$ cat config.mk
export PLATFORM = asap7
export DESIGN_NAME = layer_compositor_flat
export DESIGN_NICKNAME = d
export VERILOG_FILES = /design/src/rtl/layer_compositor_pkg.sv /design/src/rtl/layer_compositor_if.sv /design/src/rtl/layer_compositor_fade_scaler.sv /design/src/rtl/layer_compositor.sv /design/src/flat_wrapper.sv
export SDC_FILE = /design/constraint.sdc
export NUM_CORES = 1
export LEC_CHECK = 0
export BUFFER_PORTS_ARGS = -buffer_cell BUFx4_ASAP7_75t_R
export CORE_MARGIN = 2
export CORE_UTILIZATION = 45
export CORNER = BC
export DETAILED_ROUTE_END_ITERATION = 16
export PLACE_DENSITY = 0.66
export SYNTH_ARGS = -nofsm -noshare
export SYNTH_HDL_FRONTEND = slang
export SYNTH_SLANG_ARGS = --single-unit
$ cat constraint.sdc
# times in ps, capacitances in fF
create_clock -name clk -period 730 [get_ports clk]
set_input_delay 36.5 -clock clk [delete_from_list [all_inputs] [get_ports clk]]
set_output_delay 36.5 -clock clk [all_outputs]
set_load 1 [all_outputs]
$ cat src/rtl/layer_compositor_pkg.sv
// compositor_pkg: shared types and constants for layer_compositor.
//   state_e  - top-level sequencer states
//   L_MAX    - full-brightness level (identity scale)
//   L_W      - width of the brightness level register
//   chan_w() - bits per colour channel for a given pixel width
package compositor_pkg;

  typedef enum logic [1:0] {
    SPLASH   = 2'd0,
    FADE_OUT = 2'd1,
    FADE_IN  = 2'd2,
    GAME     = 2'd3
  } state_e;

  localparam int L_MAX = 16;
  localparam int L_W   = 5;

  function automatic int chan_w(input int color_w);
    return color_w / 3;
  endfunction

endpackage

$ cat src/rtl/layer_compositor_if.sv
// layer_compositor_if: pixel bus between the layer engines and the compositor.
//   video_on   - visible region, aligned with layer inputs
//   layer_on   - per-layer pixel valid
//   layer_mask - per-layer enable (1 = may win)
//   rgb_in     - packed layer colours, layer i at [i*COLOR_W +: COLOR_W]
//   rgb        - composited, scaled pixel (2-cycle latency)
//   hit_valid  - some layer won
//   hit_layer  - winning layer index
// master = pixel source side, slave = compositor side.
interface layer_compositor_if #(
  parameter int LAYERS  = 4,
  parameter int COLOR_W = 12,
  parameter int HL_W    = (LAYERS > 1) ? $clog2(LAYERS) : 1
);
  logic                      video_on;
  logic [LAYERS-1:0]         layer_on;
  logic [LAYERS-1:0]         layer_mask;
  logic [LAYERS*COLOR_W-1:0] rgb_in;
  logic [COLOR_W-1:0]        rgb;
  logic                      hit_valid;
  logic [HL_W-1:0]           hit_layer;

  modport master (
    output video_on, layer_on, layer_mask, rgb_in,
    input  rgb, hit_valid, hit_layer
  );

  modport slave (
    input  video_on, layer_on, layer_mask, rgb_in,
    output rgb, hit_valid, hit_layer
  );
endinterface

$ cat src/rtl/layer_compositor_fade_scaler.sv
// fade_scaler: combinational brightness scale of a 3-channel pixel.
//   pix_i - input pixel, R in MSBs, C bits per channel
//   lvl_i - brightness level 0..16 (16 = identity, 0 = black)
//   pix_o - each channel = (ch * lvl) >> 4, truncated to C bits
module fade_scaler #(
  parameter int C = 4
) (
  input  logic [3*C-1:0] pix_i,
  input  logic [4:0]     lvl_i,
  output logic [3*C-1:0] pix_o
);

  for (genvar gc = 0; gc < 3; gc++) begin : g_ch
    logic [C+4:0] prod;
    logic         unused_bits;
    assign prod = {5'd0, pix_i[gc*C +: C]} * {{C{1'b0}}, lvl_i};
    assign pix_o[gc*C +: C] = prod[C+3:4];
    // Top bit is always 0 for lvl <= 16; low nibble is the shifted-out fraction.
    assign unused_bits = ^{prod[C+4], prod[3:0]};
  end

endmodule

$ cat src/rtl/layer_compositor.sv
// layer_compositor: z-order merge of LAYERS pixel sources with a splash /
// fade-out / fade-in / game brightness sequencer.
//   clk, clr     - clock, asynchronous active-low reset
//   f_tick       - one-cycle end-of-frame pulse (fade stepping)
//   skip         - level, ends SPLASH early
//   px (slave)   - pixel bus: layer inputs in, rgb/hit_valid/hit_layer out
//   game_begin   - high from FADE_IN onward (registered from state)
//   fading       - high in FADE_OUT and FADE_IN (registered from state)
// Pipeline: stage 1 = priority select, stage 2 = brightness scale.
module layer_compositor
  import compositor_pkg::*;
#(
  parameter int LAYERS           = 4,
  parameter int COLOR_W          = 12,
  parameter int SPLASH_CYCLES    = 500_000_000,
  parameter int FADE_STEP_FRAMES = 4
) (
  input  logic                clk,
  input  logic                clr,
  input  logic                f_tick,
  input  logic                skip,
  layer_compositor_if.slave   px,
  output logic                game_begin,
  output logic                fading
);

  localparam int          C           = chan_w(COLOR_W);
  localparam int          HL_W        = (LAYERS > 1) ? $clog2(LAYERS) : 1;
  localparam logic [31:0] SPLASH_LAST = 32'(SPLASH_CYCLES - 1);
  localparam logic [7:0]  STEP_LAST   = 8'(FADE_STEP_FRAMES - 1);

  // ---------------- sequencer ----------------
  state_e           state_q, state_d;
  logic [31:0]      timer_q, timer_d;
  logic [7:0]       frame_q, frame_d;
  logic [L_W-1:0]   lvl_q, lvl_d;
  logic             game_begin_q, fading_q;

  always_comb begin
    state_d = state_q;
    timer_d = timer_q;
    frame_d = frame_q;
    lvl_d   = lvl_q;
    unique case (state_q)
      SPLASH: begin
        timer_d = timer_q + 32'd1;
        if (timer_q == SPLASH_LAST || skip) begin
          state_d = FADE_OUT;
          timer_d = '0;
          frame_d = '0;
        end
      end
      FADE_OUT: if (f_tick) begin
        if (frame_q == STEP_LAST) begin
          frame_d = '0;
          lvl_d   = lvl_q - 5'd1;
          if (lvl_q == 5'd1) state_d = FADE_IN;
        end else begin
          frame_d = frame_q + 8'd1;
        end
      end
      FADE_IN: if (f_tick) begin
        if (frame_q == STEP_LAST) begin
          frame_d = '0;
          lvl_d   = lvl_q + 5'd1;
          if (lvl_q == 5'(L_MAX - 1)) state_d = GAME;
        end else begin
          frame_d = frame_q + 8'd1;
        end
      end
      default: ;
    endcase
  end

  always_ff @(posedge clk or negedge clr) begin
    if (!clr) begin
      state_q      <= SPLASH;
      timer_q      <= '0;
      frame_q      <= '0;
      lvl_q        <= 5'(L_MAX);
      game_begin_q <= 1'b0;
      fading_q     <= 1'b0;
    end else begin
      state_q      <= state_d;
      timer_q      <= timer_d;
      frame_q      <= frame_d;
      lvl_q        <= lvl_d;
      // Status flags follow the state register, so they lag a transition by one cycle.
      game_begin_q <= (state_q == FADE_IN) || (state_q == GAME);
      fading_q     <= (state_q == FADE_OUT) || (state_q == FADE_IN);
    end
  end

  assign game_begin = game_begin_q;
  assign fading     = fading_q;

  // ---------------- stage 1: priority select ----------------
  // Chain walks upward, so the highest eligible index overwrites lower ones.
  logic [COLOR_W-1:0] ch_pix [LAYERS+1];
  logic [HL_W-1:0]    ch_idx [LAYERS+1];
  logic               ch_hit [LAYERS+1];

  assign ch_pix[0] = '0;
  assign ch_idx[0] = '0;
  assign ch_hit[0] = 1'b0;

  for (genvar gi = 0; gi < LAYERS; gi++) begin : g_lane
    logic elig;
    assign elig          = px.layer_on[gi] & px.layer_mask[gi];
    assign ch_pix[gi+1]  = elig ? px.rgb_in[gi*COLOR_W +: COLOR_W] : ch_pix[gi];
    assign ch_idx[gi+1]  = elig ? HL_W'(gi) : ch_idx[gi];
    assign ch_hit[gi+1]  = elig | ch_hit[gi];
  end

  logic win;
  assign win = ch_hit[LAYERS] & px.video_on;

  logic [COLOR_W-1:0] s1_pix_q;
  logic [HL_W-1:0]    s1_layer_q;
  logic [1:0]         vld_pipe_q;

  // ---------------- stage 2: brightness scale ----------------
  logic [COLOR_W-1:0] scaled;
  logic [COLOR_W-1:0] rgb_q;
  logic [HL_W-1:0]    hit_layer_q;

  fade_scaler #(.C(C)) u_scaler (
    .pix_i (s1_pix_q),
    .lvl_i (lvl_q),
    .pix_o (scaled)
  );

  always_ff @(posedge clk or negedge clr) begin
    if (!clr) begin
      s1_pix_q    <= '0;
      s1_layer_q  <= '0;
      vld_pipe_q  <= '0;
      rgb_q       <= '0;
      hit_layer_q <= '0;
    end else begin
      s1_pix_q    <= win ? ch_pix[LAYERS] : '0;
      s1_layer_q  <= win ? ch_idx[LAYERS] : '0;
      vld_pipe_q  <= {vld_pipe_q[0], win};
      rgb_q       <= scaled;
      hit_layer_q <= s1_layer_q;
    end
  end

  assign px.rgb       = rgb_q;
  assign px.hit_valid = vld_pipe_q[1];
  assign px.hit_layer = hit_layer_q;

endmodule
$ cat src/flat_wrapper.sv
// flat-port wrapper written by rule: the top's interface ports become plain ports
module layer_compositor_flat import compositor_pkg::*;
#(
  parameter int LAYERS           = 4,
  parameter int COLOR_W          = 12,
  parameter int SPLASH_CYCLES    = 500_000_000,
  parameter int FADE_STEP_FRAMES = 4
)
  (clk, clr, f_tick, skip, game_begin, fading, px_video_on, px_layer_on, px_layer_mask, px_rgb_in, px_rgb, px_hit_valid, px_hit_layer);
  layer_compositor_if #(.LAYERS(LAYERS), .COLOR_W(COLOR_W)) px_i ();
  input  logic clk;
  input  logic clr;
  input  logic f_tick;
  input  logic skip;
  output logic game_begin;
  output logic fading;
  input wire logic [$bits(px_i.video_on)-1:0] px_video_on;
  input wire logic [$bits(px_i.layer_on)-1:0] px_layer_on;
  input wire logic [$bits(px_i.layer_mask)-1:0] px_layer_mask;
  input wire logic [$bits(px_i.rgb_in)-1:0] px_rgb_in;
  output wire logic [$bits(px_i.rgb)-1:0] px_rgb;
  output wire logic [$bits(px_i.hit_valid)-1:0] px_hit_valid;
  output wire logic [$bits(px_i.hit_layer)-1:0] px_hit_layer;
  assign px_i.video_on = px_video_on;
  assign px_i.layer_on = px_layer_on;
  assign px_i.layer_mask = px_layer_mask;
  assign px_i.rgb_in = px_rgb_in;
  assign px_rgb = px_i.rgb;
  assign px_hit_valid = px_i.hit_valid;
  assign px_hit_layer = px_i.hit_layer;
  layer_compositor #(.LAYERS(LAYERS), .COLOR_W(COLOR_W), .SPLASH_CYCLES(SPLASH_CYCLES), .FADE_STEP_FRAMES(FADE_STEP_FRAMES)) u_core (.clk(clk), .clr(clr), .f_tick(f_tick), .skip(skip), .px(px_i), .game_begin(game_begin), .fading(fading));
endmodule
---- Word-level counts from Yosys, hierarchy flattened ----
Index checks and enable logic that the tools add are counted.
cells by class
  shifts and indexed selects .............. 0
  bitwise operators ....................... 8
  equality and inequality tests ........... 15
  add/subtract/negate cells ............... 4
  magnitude comparators ................... 0
  multipliers ............................. 3
  reductions and logical operators ........ 11
  divide/modulo/power cells ............... 0
  multiplexer cells ....................... 27
operators with widths
  operator                 number
  $mux W12                 5
  $add A32 B1 Y32 const B  1
  $eq A32 B29 Y1 const B   1
  $mux W32                 1
  $mul A4 B5 Y8            3
  $mux W8                  3
  $mux W2                  10
  $mux W5                  4
  $pmux W8 S2              1
  $ne A2 B1 Y1 const B     6
  $pmux W5 S2              1
  $add A8 B1 Y8 const B    1
  $eq A8 B2 Y1 const B     1
  $reduce_and A8 Y1        1
  $pmux W2 S3              1
  $add A5 B1 Y5 const B    1
  $and A1 B1 Y1            5
  $eq A5 B1 Y1 const B     1
  $eq A5 B4 Y1 const B     1
  $reduce_and A5 Y1        1
  $sub A5 B1 Y5 const B    1
  $eq A2 B2 Y1 const B     2
  $ne A2 B2 Y1 const B     2
  $reduce_bool A2 Y1       2
  8 further kinds          12
word-level totals
  flip-flop bits (word level) ............. 79
  ROM bits ................................ 0
  logic and storage cells ................. 79
  latch bits .............................. 0
  memory bits (writable) .................. 0
  input bits .............................. 61
  memories ................................ 0

---- Logic depth before layout (Yosys ltp) ----
Gate-level depths: netlist of the first run.
  depth in word-level cells ............... 6
  mapped depth ............................ 12

---- Modules after synthesis ----
Synthesis of the first run repeated with hierarchy kept, for this count alone.
second synthesis, totals
  cells, all modules ...................... 591
  area total of the unflattened synthesis .. 80.773 µm²
modules (own cells, without submodules)
  module            instances  sequential area each (µm²)  area an instance (µm²)  cells an instance
  layer_compositor  1          29.947                      60.245                  410
  fade_scaler       1          0.000                       20.529                  181

---- Worst setup path after synthesis of the first run ----
Ideal clock, no wire load.
  path type ............................... register to register
  from .................................... reg u_core.lvl_q[1]
  to ...................................... reg u_core.rgb_q[7] (netlist: u_core.px.rgb[7])
  arrival time ............................ 373.8 ps
  setup time .............................. 14.7 ps
  period minus slack after synthesis ...... 388.5 ps
  cell stages (with the launch flop) ...... 12
  path buffers ............................ 2
  slack ................................... 341.5 ps
  required time ........................... 715.3 ps
  cell sequence ........................... DFFASRHQNx1 BUFx2 BUFx2 NOR2x1 FAx1 INVx1 FAx1 AO22x1 AO21x1 OR4x1 OA21x2 XOR2x2
between the ends
  longest elaborated chain between the ends .. 1
ends and longest elaborated chain
  item                        line                                text
  start: declaration          layer_compositor.sv:36              logic [L_W-1:0] lvl_q, lvl_d;
  start signal: assignment    layer_compositor.sv:80              lvl_q <= 5'(L_MAX);
  start signal: assignment    layer_compositor.sv:87              lvl_q <= lvl_d;
  $mul A4 B5 Y8               layer_compositor_fade_scaler.sv:16  assign prod = {5'd0, pix_i[gc*C +: C]} * {{C{1'b0}}, lvl_i};
  named net u_core.scaled[7]  layer_compositor.sv:123             logic [COLOR_W-1:0] scaled;
  end signal: assignment      layer_compositor.sv:144             rgb_q <= scaled;
  end: declaration            layer_compositor.sv:124             logic [COLOR_W-1:0] rgb_q;
The timed path passes the listed nets, and every way through them passes these cells.
A chain may end at the register's enable or synchronous reset.

---- Worst setup path after layout of the first run ----
  from .................................... reg u_core.lvl_q[3]
  to ...................................... reg u_core.rgb_q[7] (netlist: u_core.px.rgb[7])
Same word-level chain as after synthesis.

==> impl_metrics.env, run 1 <==
export IMPL_outcome="finished, final reports clean"
export IMPL_dpl_cell_area_sq_um=92.1
export IMPL_cts_setup_buffers=0
export IMPL_fp_dieH_um=17.4
export IMPL_ys_seq_area_share_pct=37.2
export IMPL_synthArstFlopShare_pct=100
export IMPL_start_kind="flop"
export IMPL_start_util_pct=46.8
export IMPL_crit_buf_inv=1
export IMPL_path_delay_family="adder cells"
export IMPL_criticalPathCategory="reg -> reg"
export IMPL_port_buffers=77
export IMPL_diodes=0
export IMPL_wl_mm=1.49
export IMPL_cap_violations=0
export IMPL_finalPower_uw=370
export IMPL_p_leak_nw=49.9
export IMPL_finalCriticalPeriod_ps=426
export IMPL_grt_pass1_vias=5139
export IMPL_fin_area_sq_um=93.7
export IMPL_worst_pin_slew_ps=176
export IMPL_clk_path_buf_depth=2
export IMPL_synth_avg_cell_area_sq_um=0.141
export IMPL_grt_start_max_net_pins=80
export IMPL_cts_htree_levels=3
export IMPL_worstPathArrival_ps=460
export IMPL_num_vias=5435
export IMPL_ys_ff_latch=79
export IMPL_viasPerCell=6.74
export IMPL_crit_chain="NOR2x1 > FAx1 > INVx1 > FAx1 > AO22x1 > AO21x1 > OR4x1 > OA21x2 > XOR2x2"
export IMPL_critPathSlowestCell="DFFASRHQNx1"
export IMPL_synthCells=573
export IMPL_skew_ps=3.68
export IMPL_yosys_warnings=1
export IMPL_yosysUniqueCellTypes=37
export IMPL_powerDensity_nw_per_um2=3950
export IMPL_gp_congestion=0.586
export IMPL_slew_headroom_pct=45.0
export IMPL_min_path_type="in -> reg"
export IMPL_fp_dieW_um=17.4
export IMPL_finalCritPeriodShare_pct=58.3
export IMPL_dp_cells=791
export IMPL_place_hpwl_mm=1.14
export IMPL_row_count=48
export IMPL_syn_area_sq_um=80.6
export IMPL_grt_pass1_wl_mm=2.43
export IMPL_drt_iter0_drc=166
export IMPL_cts_tree="done"
export IMPL_first_pass_iters=4
export IMPL_grt_overflow_total=0
export IMPL_drc_errors=0
export IMPL_setup_tns_ps=0
export IMPL_drive_gt1_share_pct=34.1
export IMPL_wl_per_cell_um=1.85
export IMPL_crit_top_cell="FAx1"
export IMPL_finalMaxSlewViolations=0
export IMPL_ioPinCount=78
export IMPL_clock_root_buffer="BUFx4"
export IMPL_hold_viol=0
export IMPL_synthFlopType="DFFASRHQNx1"
export IMPL_max_stage_delay_ps=102
export IMPL_cts_hold_buf=0
export IMPL_post_cts_resized=0
export IMPL_clkLatencyLatePin_ps=48
export IMPL_finalSetupViolations=0
export IMPL_grtUsageTotal_pct=6.05
export IMPL_clkTransAtPathRegs_ps=19
export IMPL_core_area_sq_um=172
export IMPL_required_ps=765
export IMPL_critical_path_max_fanout=21
export IMPL_rsz0062_at_grt="false"
export IMPL_numCtsBuffers=9
export IMPL_ant_nets=0
export IMPL_numClockSinks=79
export IMPL_stdcell_count=806
export IMPL_fp_dieArea_sq_um=302
export IMPL_finalNetCount=782
export IMPL_area_delta_synth_final_pct=16.3
export IMPL_fmaxAchievable_ghz=2.35
export IMPL_ir_drop_uv=1250
export IMPL_end_kind="flop"
[per-layer routing]
layer | global-route usage (%) | wire [um] | up-vias
M7 | 0 | 0 | -
M1 | - | - | 2112
M3 | 11.3 | 676 | 272
M6 | 0 | 0 | 0
M4 | 3.57 | 196 | 41
M2 | 12.9 | 578 | 3008
M5 | 1.97 | 41 | 2
[where the power goes]
group / internal [mW] / switching, mW
Sequential: 0.128 / 0.0337
Combinational: 0.0587 / 0.0448
Clock: 0.0454 / 0.0594
Total: 0.232 / 0.138
[synth_stat cells, types with 15 or more instances]
cell,number,area [sq um]
AND2x2,26,2.27
OR4x1,20,2.04
BUFx2,30,2.19
INVx1,61,2.67
NAND2x1,24,2.10
OA21x2,25,2.55
XNOR2x2,34,5.45
AO32x1,15,1.75
FAx1,15,3.06
OR3x1,23,2.01
DFFASRHQNx1,79,29.9
NOR2x1,50,4.37
OR2x2,16,1.40
AND3x1,30,2.62
XOR2x2,20,3.21
[layout by cell type (no fill, tap or decap), drive strengths merged]
cell	synthesis	final
OAI21	14	14
NAND3	1	1
OA211	5	5
OR3	23	23
FA	15	15
NOR2	50	50
AOI22	2	2
AO21	14	14
BUF	33	88
AND5	3	3
MAJ	13	13
OA33	3	3
AOI21	2	2
NAND2	24	24
AO22	14	14
OA21	25	25
AND4	8	8
AO31	2	2
DFFASRHQN	79	79
AO32	15	15
OAI22	3	3
INV	61	65
OR4	20	20
OA22	3	3
AND3	30	30
AO221	3	3
NOR3	1	1
AND2	29	29
OR5	6	6
XOR2	20	20
TIEHI	1	79
XNOR2	35	35
OR2	16	16
[logic make-up after synthesis]
logic type	count (synthesis)	share of synthesized area (%)
AOI/OAI and AO/OA	105	15.3
xor gates and xnor gates	55	11.0
adders and majority gates	28	5.92
buffers and inverters	94	6.49
DFF	79	37.2
other	1	0.0543
and+or+nand+nor	211	24.1
[worst register-to-register path: stages (launching register included)]
cell and delay (ps):
DFFASRHQNx1 102, NOR2x1 34, FAx1 61, INVx1 15, FAx1 83, AO22x1 35
AO21x1 18, OR4x1 27, OA21x2 14, XOR2x2 23
[flip-flops by register name, summed over array words and instances, names as in the netlist]
| signal | flops |
|---|---|
| u_core.game_begin | 1 |
| u_core.px.hit_layer | 2 |
| u_core.vld_pipe_q | 2 |
| u_core.s1_layer_q | 2 |
| u_core.lvl_q | 5 |
| u_core.state_q | 2 |
| u_core.fading | 1 |
| u_core.timer_q | 32 |
| u_core.s1_pix_q | 12 |
| u_core.frame_q | 8 |
| u_core.px.rgb | 12 |
[final timing paths]
check                                      from                   end  slack [ps]  depth (start not counted)
max                             u_core.lvl_q[3]      u_core.px.rgb[7]         304                          9
min                                 px_video_on  u_core.s1_layer_q[1]           3                          3
max reg2reg                     u_core.lvl_q[3]      u_core.px.rgb[7]         304                          9
min reg2reg                u_core.vld_pipe_q[0]  u_core.vld_pipe_q[1]          29                          1
max in group asynchronous                   clr       u_core.lvl_q[4]         646                          1
min in group asynchronous                   clr    u_core.timer_q[16]          10                          1
[per-stage QoR]
step | setup slack, ps | util, % | hold WS, ps
6_report | 304 | 54.4 | 2.86
5_1_grt | 286 | 54.4 | 0.0237
4_1_cts | 304 | 54.4 | 0.601
3_5_place_dp | 309 | 53.5 | 31.6
3_3_place_gp | 317 | 53.5 | 30.9
2_1_floorplan | 342 | - | 10.7
[layout make-up]
class / count / area (sq um)
Multi-Input combinational cell: 399 / 45.4
Fill cell: 970 / 78.4
Inverter: 61 / 2.67
Tap cell: 96 / 2.80
Tie cell: 79 / 3.46
Clock buffer: 11 / 1.27
Clock inverter: 4 / 0.350
Timing Repair Buffer: 77 / 7.86
Sequential cell: 79 / 29.9
(Power assumes the default switching activity.)
==> run 2: changes to the inputs <==
- clock period: 730 -> 430 ps (I/O delays scaled with it)
==> impl_metrics.env, run 2 (synthesized netlist as in run 1, its figures left out) <==
export IMPL_top_register="u_core.timer_q"
export IMPL_path_delay_family="adder cells"
export IMPL_pre_cts_ws_ps=51.9
export IMPL_postLayoutSetupSlackWorst_ps=49.6
export IMPL_startpoint="u_core.lvl_q[1]"
export IMPL_min_path_type="in -> reg"
export IMPL_cts_setup_buffers=0
export IMPL_row_count=48
export IMPL_worstPathArrival_ps=416
export IMPL_grt_overflow_total=0
export IMPL_finalSetupViolations=0
export IMPL_drive_gt1_share_pct=35.5
export IMPL_fp_dieW_um=17.4
export IMPL_cts_htree_levels=3
export IMPL_max_stage_delay_ps=83
export IMPL_first_pass_iters=3
export IMPL_area_delta_synth_final_pct=17.9
export IMPL_skew_ps=3.56
export IMPL_wl_per_cell_um=1.85
export IMPL_final_common_cell="BUFx4"
export IMPL_crit_end="u_core.px.rgb[7]"
export IMPL_ioPinCount=78
export IMPL_ff2ff_setup_slack_ps=50
export IMPL_viasPerCell=6.67
export IMPL_crit_chain="NOR2x1 > FAx1 > INVx1 > FAx1 > AO22x1 > AO21x1 > OR4x1 > OA21x2 > XOR2x2"
export IMPL_core_area_sq_um=172
export IMPL_finalMaxSlewViolations=0
export IMPL_start_kind="flop"
export IMPL_rsz0062_at_grt="false"
export IMPL_start_util_pct=46.8
export IMPL_final_cell_mix="BUFx4, DFFASRHQNx1, TIEHIx1"
export IMPL_r2r_start="u_core.lvl_q[1]"
export IMPL_clkLatencyLatePin_ps=48
export IMPL_setup_tns_ps=0
export IMPL_cp_num_cells=9
export IMPL_cts_hold_buf=5
export IMPL_fill_cells=932
export IMPL_crit_buf_inv=1
export IMPL_drt_iter0_drc=176
export IMPL_numCtsBuffers=9
export IMPL_fp_dieH_um=17.4
export IMPL_criticalPathCategory="reg -> reg"
export IMPL_ant_nets=0
export IMPL_place_hpwl_mm=1.18
export IMPL_worst_pin_slew_ps=207
export IMPL_finalCriticalPeriod_ps=380
export IMPL_clk_path_buf_depth=2
export IMPL_finalCritPeriodShare_pct=88.5
export IMPL_crit_top_cell="FAx1"
export IMPL_hold_viol=0
export IMPL_grt_pass1_wl_mm=2.48
export IMPL_cap_violations=0
export IMPL_port_buffers=77
export IMPL_wl_mm=1.52
export IMPL_outcome="finished, final reports clean"
export IMPL_powerDensity_nw_per_um2=6790
export IMPL_clkTransAtPathRegs_ps=18
export IMPL_gp_congestion=0.574
export IMPL_finalNetCount=797
export IMPL_rr_worst_depth=9
export IMPL_grt_pass1_vias=5194
export IMPL_required_ps=465
export IMPL_p_leak_nw=51.2
export IMPL_reg2reg_to="u_core.px.rgb[7]"
export IMPL_ir_drop_uv=1690
export IMPL_critPathSlowestCell="FAx1"
export IMPL_diodes=0
export IMPL_clock_root_buffer="BUFx4"
export IMPL_numClockSinks=79
export IMPL_drc_errors=0
export IMPL_end_kind="flop"
export IMPL_grtUsageTotal_pct=6.15
export IMPL_grt_start_max_net_pins=80
export IMPL_critical_path_max_fanout=10
export IMPL_post_cts_resized=0
export IMPL_num_vias=5484
export IMPL_fmaxAchievable_ghz=2.63
export IMPL_largest_reg_flops=32
export IMPL_fp_dieArea_sq_um=302
export IMPL_slew_headroom_pct=35.2
export IMPL_cts_tree="done"
[run 2: cell types whose count changed in the layout (fill, tap and decap cells not counted), sizes merged]
cell	delta
INV	-1
BUF	+17
[run 2: worst register-to-register path, stage delays in order (launching register included)]
cell	delay (ps)
DFFASRHQNx1	71
NOR2x1	25
FAx1	56
INVx1	15
FAx1	83
AO22x1	34
AO21x1	18
OR4x1	27
OA21x2	14
XOR2x2	23
[run 2: layout make-up]
| cell class | count | area (sq um) | share of cell area (%) |
|---|---|---|---|
| Multi-Input combinational cell | 399 | 45.4 | 47.7 |
| Sequential cell | 79 | 29.9 | 31.5 |
| Timing Repair Buffer | 92 | 9.04 | 9.51 |
| Tie cell | 79 | 3.46 | 3.64 |
| Tap cell | 96 | 2.80 | 2.95 |
| Inverter | 61 | 2.67 | 2.81 |
| Clock buffer | 13 | 1.47 | 1.55 |
| Clock inverter | 3 | 0.292 | 0.307 |
[run 2: metal layers]
metal	vias to the layer above	GRT usage [%]	routed length (um)
M6	0	0	0
M4	36	3.61	191
M7	-	0	0
M2	3051	13.2	585
M5	0	2.01	38
M1	2143	-	-
M3	254	11.4	708
[run 2: power breakdown]
part,switching [mW],internal (mW)
clock network,0.101,0.0871
registers,0.0366,0.217
logic,0.0988,0.105
[run 2: worst min path at each step]
stage               slack [ps]  cells past startpoint              endpoint            startpoint
global placement            31                      1  u_core.vld_pipe_q[1]  u_core.vld_pipe_q[0]
global route               0.3                      3    u_core.s1_pix_q[1]         px_rgb_in[37]
finish                       3                      3    u_core.s1_pix_q[8]         px_rgb_in[44]
floorplan                   -4                      0       u_core.lvl_q[4]                   clr
CTS                        0.9                      3    u_core.s1_pix_q[1]         px_rgb_in[37]
detailed placement          32                      1  u_core.vld_pipe_q[1]  u_core.vld_pipe_q[0]
[run 2: through the flow]
stage | util [%] | power, mW | std cells | hold slack, ps | instance area (sq um)
2_1_floorplan | - | 0.414 | 651 | -4.29 | 84.0
3_3_place_gp | 53.8 | 0.459 | 797 | 31.2 | 92.6
3_5_place_dp | 53.8 | 0.461 | 797 | 31.9 | 92.6
4_1_cts | 55.0 | 0.649 | 818 | 0.934 | 94.8
5_1_grt | 55.2 | 0.669 | 822 | 0.341 | 95.0
6_report | 55.2 | 0.645 | 822 | 3.13 | 95.0
==> run 3: changes to the inputs <==
- SYNTH_HIERARCHICAL: default -> 1
- SYNTH_MINIMUM_KEEP_SIZE: default -> 0
==> impl_metrics.env, run 3 <==
export IMPL_outcome="finished with violations"
export IMPL_failed_checks="negative hold slack"
export IMPL_ff2ff_setup_slack_ps=34
export IMPL_synthCells=591
export IMPL_largest_reg_flops=32
export IMPL_grt_pass1_wl_mm=2.60
export IMPL_max_stage_delay_ps=81
export IMPL_critical_path_max_fanout=15
export IMPL_r2r_start="u_core/lvl_q[2]"
export IMPL_finalMaxSlewViolations=0
export IMPL_fp_dieH_um=17.4
export IMPL_multiInputGateArea_sq_um=44.8
export IMPL_synthArstFlopShare_pct=100
export IMPL_skew_ps=4.30
export IMPL_fmaxAchievable_ghz=2.53
export IMPL_path_delay_family="adder cells"
export IMPL_gp_congestion=0.556
export IMPL_synth_avg_cell_area_sq_um=0.137
export IMPL_place_hpwl_mm=1.19
export IMPL_clk_path_buf_depth=2
export IMPL_setup_tns_ps=0
export IMPL_final_cell_mix="BUFx4, INVx1, DFFASRHQNx1, TIEHIx1, OA21x2"
export IMPL_area_delta_synth_final_pct=17.6
export IMPL_powerDensity_nw_per_um2=7440
export IMPL_clkTransAtPathRegs_ps=17
export IMPL_final_common_cell="BUFx4"
export IMPL_finalCritPeriodShare_pct=92.1
export IMPL_drt_iter0_drc=163
export IMPL_reg2reg_to="u_core/px.rgb[11]"
export IMPL_slew_headroom_pct=19.9
export IMPL_clkLatencyLatePin_ps=49
export IMPL_core_area_sq_um=176
export IMPL_numCtsBuffers=9
export IMPL_numClockSinks=79
export IMPL_crit_chain="INVx1 > AND2x2 > FAx1 > FAx1 > AO32x1 > OA211x2 > OA21x2 > AO21x1 > XOR2x2"
export IMPL_grt_pass1_vias=5401
export IMPL_end_kind="flop"
export IMPL_crit_buf_inv=1
export IMPL_start_util_pct=45.8
export IMPL_ant_nets=0
export IMPL_ioPinCount=78
export IMPL_cts_setup_buffers=0
export IMPL_required_ps=464
export IMPL_worst_pin_slew_ps=256
export IMPL_hold_viol=9
export IMPL_yosys_area_top_type="DFFASRHQNx1"
export IMPL_cts_hold_buf=2
export IMPL_synthFlopType="DFFASRHQNx1"
export IMPL_grtUsageTotal_pct=6.46
export IMPL_fp_dieW_um=17.4
export IMPL_clock_root_buffer="BUFx4"
export IMPL_min_path_type="in -> async"
export IMPL_cts_htree_levels=3
export IMPL_viasPerCell=6.91
export IMPL_finalNetCount=814
export IMPL_fp_dieArea_sq_um=303
export IMPL_seqCellArea_sq_um=29.9
export IMPL_wl_per_cell_um=1.88
export IMPL_stdcell_count=840
export IMPL_criticalPathCategory="reg -> reg"
export IMPL_p_leak_nw=52.6
export IMPL_num_vias=5803
export IMPL_hold_slack_ps=-6.29
export IMPL_drc_errors=0
export IMPL_crit_top_cell="FAx1"
export IMPL_worstPathArrival_ps=429
export IMPL_wl_mm=1.58
export IMPL_ys_ff_latch=79
export IMPL_cap_violations=0
export IMPL_ir_drop_uv=2280
export IMPL_dp_cells=818
export IMPL_row_count=49
export IMPL_rsz0062_at_grt="false"
export IMPL_start_kind="flop"
export IMPL_first_pass_iters=4
export IMPL_fin_area_sq_um=95.0
export IMPL_grt_start_max_net_pins=80
export IMPL_dpl_cell_area_sq_um=92.9
export IMPL_finalCriticalPeriod_ps=396
export IMPL_post_cts_resized=0
export IMPL_drive_gt1_share_pct=35.0
export IMPL_top_register="u_core/timer_q"
export IMPL_critPathSlowestCell="FAx1"
export IMPL_rr_worst_depth=9
export IMPL_ys_seq_area_share_pct=37.1
export IMPL_yosysUniqueCellTypes=40
export IMPL_synth_top_area_share_pct=37.1
export IMPL_grt_overflow_total=0
export IMPL_cts_tree="done"
export IMPL_yosysMostFrequentCell="INVx1"
export IMPL_diodes=0
export IMPL_fill_cells=999
export IMPL_finalSetupViolations=0
export IMPL_syn_area_sq_um=80.8
export IMPL_synth_area_top_cells="DFFASRHQNx1, OA21x2, XNOR2x2, AND2x2, INVx1"
export IMPL_yosys_warnings=34
export IMPL_ys_top_cells_by_count="INVx1, DFFASRHQNx1, OA21x2"
export IMPL_port_buffers=77
run 3: cell count changes after synthesis, sizes merged, moves of 6 or more:
| cell | previous run | this run |
|---|---|---|
| AND2 | 29 | 48 |
| AND3 | 30 | 18 |
| AO21 | 14 | 31 |
| AO32 | 15 | 22 |
| AOI21 | 2 | 10 |
| INV | 61 | 85 |
| NOR2 | 50 | 14 |
| OA21 | 25 | 46 |
| OAI21 | 14 | 26 |
| OR2 | 16 | 10 |
| XOR2 | 20 | 8 |
run 3: layout make-up:
cell class | instances | share of cell area, %
tap | 98 | 3.01
multi-input combinational | 397 | 47.1
tie | 79 | 3.64
clock buffer | 13 | 1.44
sequential | 79 | 31.5
clock inverter | 2 | 0.200
inverter | 85 | 3.91
timing repair buffer | 87 | 9.15
run 3: how the worst max path moves through the flow:
stage | start | endpoint | cells after the start
6_report | u_core/lvl_q[2] | u_core/px.rgb[11] | 9
5_1_grt | u_core/lvl_q[2] | u_core/px.rgb[11] | 9
4_1_cts | u_core/lvl_q[2] | u_core/px.rgb[11] | 9
3_5_place_dp | u_core/lvl_q[2] | u_core/px.rgb[11] | 9
3_3_place_gp | u_core/lvl_q[2] | u_core/px.rgb[11] | 9
2_1_floorplan | u_core/lvl_q[3] | u_core/px.rgb[11] | 10
run 3: metal layers:
| layer | GRT usage (%) | routed length [um] | vias up |
|---|---|---|---|
| M1 | - | - | 2192 |
| M2 | 14.0 | 588 | 3231 |
| M3 | 12.2 | 736 | 327 |
| M4 | 3.37 | 192 | 53 |
| M5 | 2.17 | 64 | 0 |
| M6 | 0 | 0 | 0 |
| M7 | 0 | 0 | - |
run 3: per-stage QoR:
stage	worst slack (ps)	power, mW	util [%]
final	34.1	0.706	53.8
after global routing	18.4	0.731	53.8
after CTS	35.2	0.708	53.6
after detailed placement	39.0	0.537	52.7
after global placement	46.4	0.533	52.6
after floorplan	57.6	0.484	-
run 3: kinds of logic after synthesis:
group | Yosys count | synth area share [%]
simple gates | 170 | 19.7
compound gates | 161 | 22.0
buf+inv | 114 | 7.44
flops | 79 | 37.1
xor+xnor | 42 | 8.48
fa+ha+maj | 24 | 5.25
other cells | 1 | 0.0542
run 3: report_power, final:
| part | total, mW | internal (mW) | switching, mW |
|---|---|---|---|
| Clock | 0.174 | 0.0778 | 0.0963 |
| Combinational | 0.261 | 0.138 | 0.123 |
| Sequential | 0.271 | 0.238 | 0.0338 |
| Total | 0.706 | 0.453 | 0.253 |
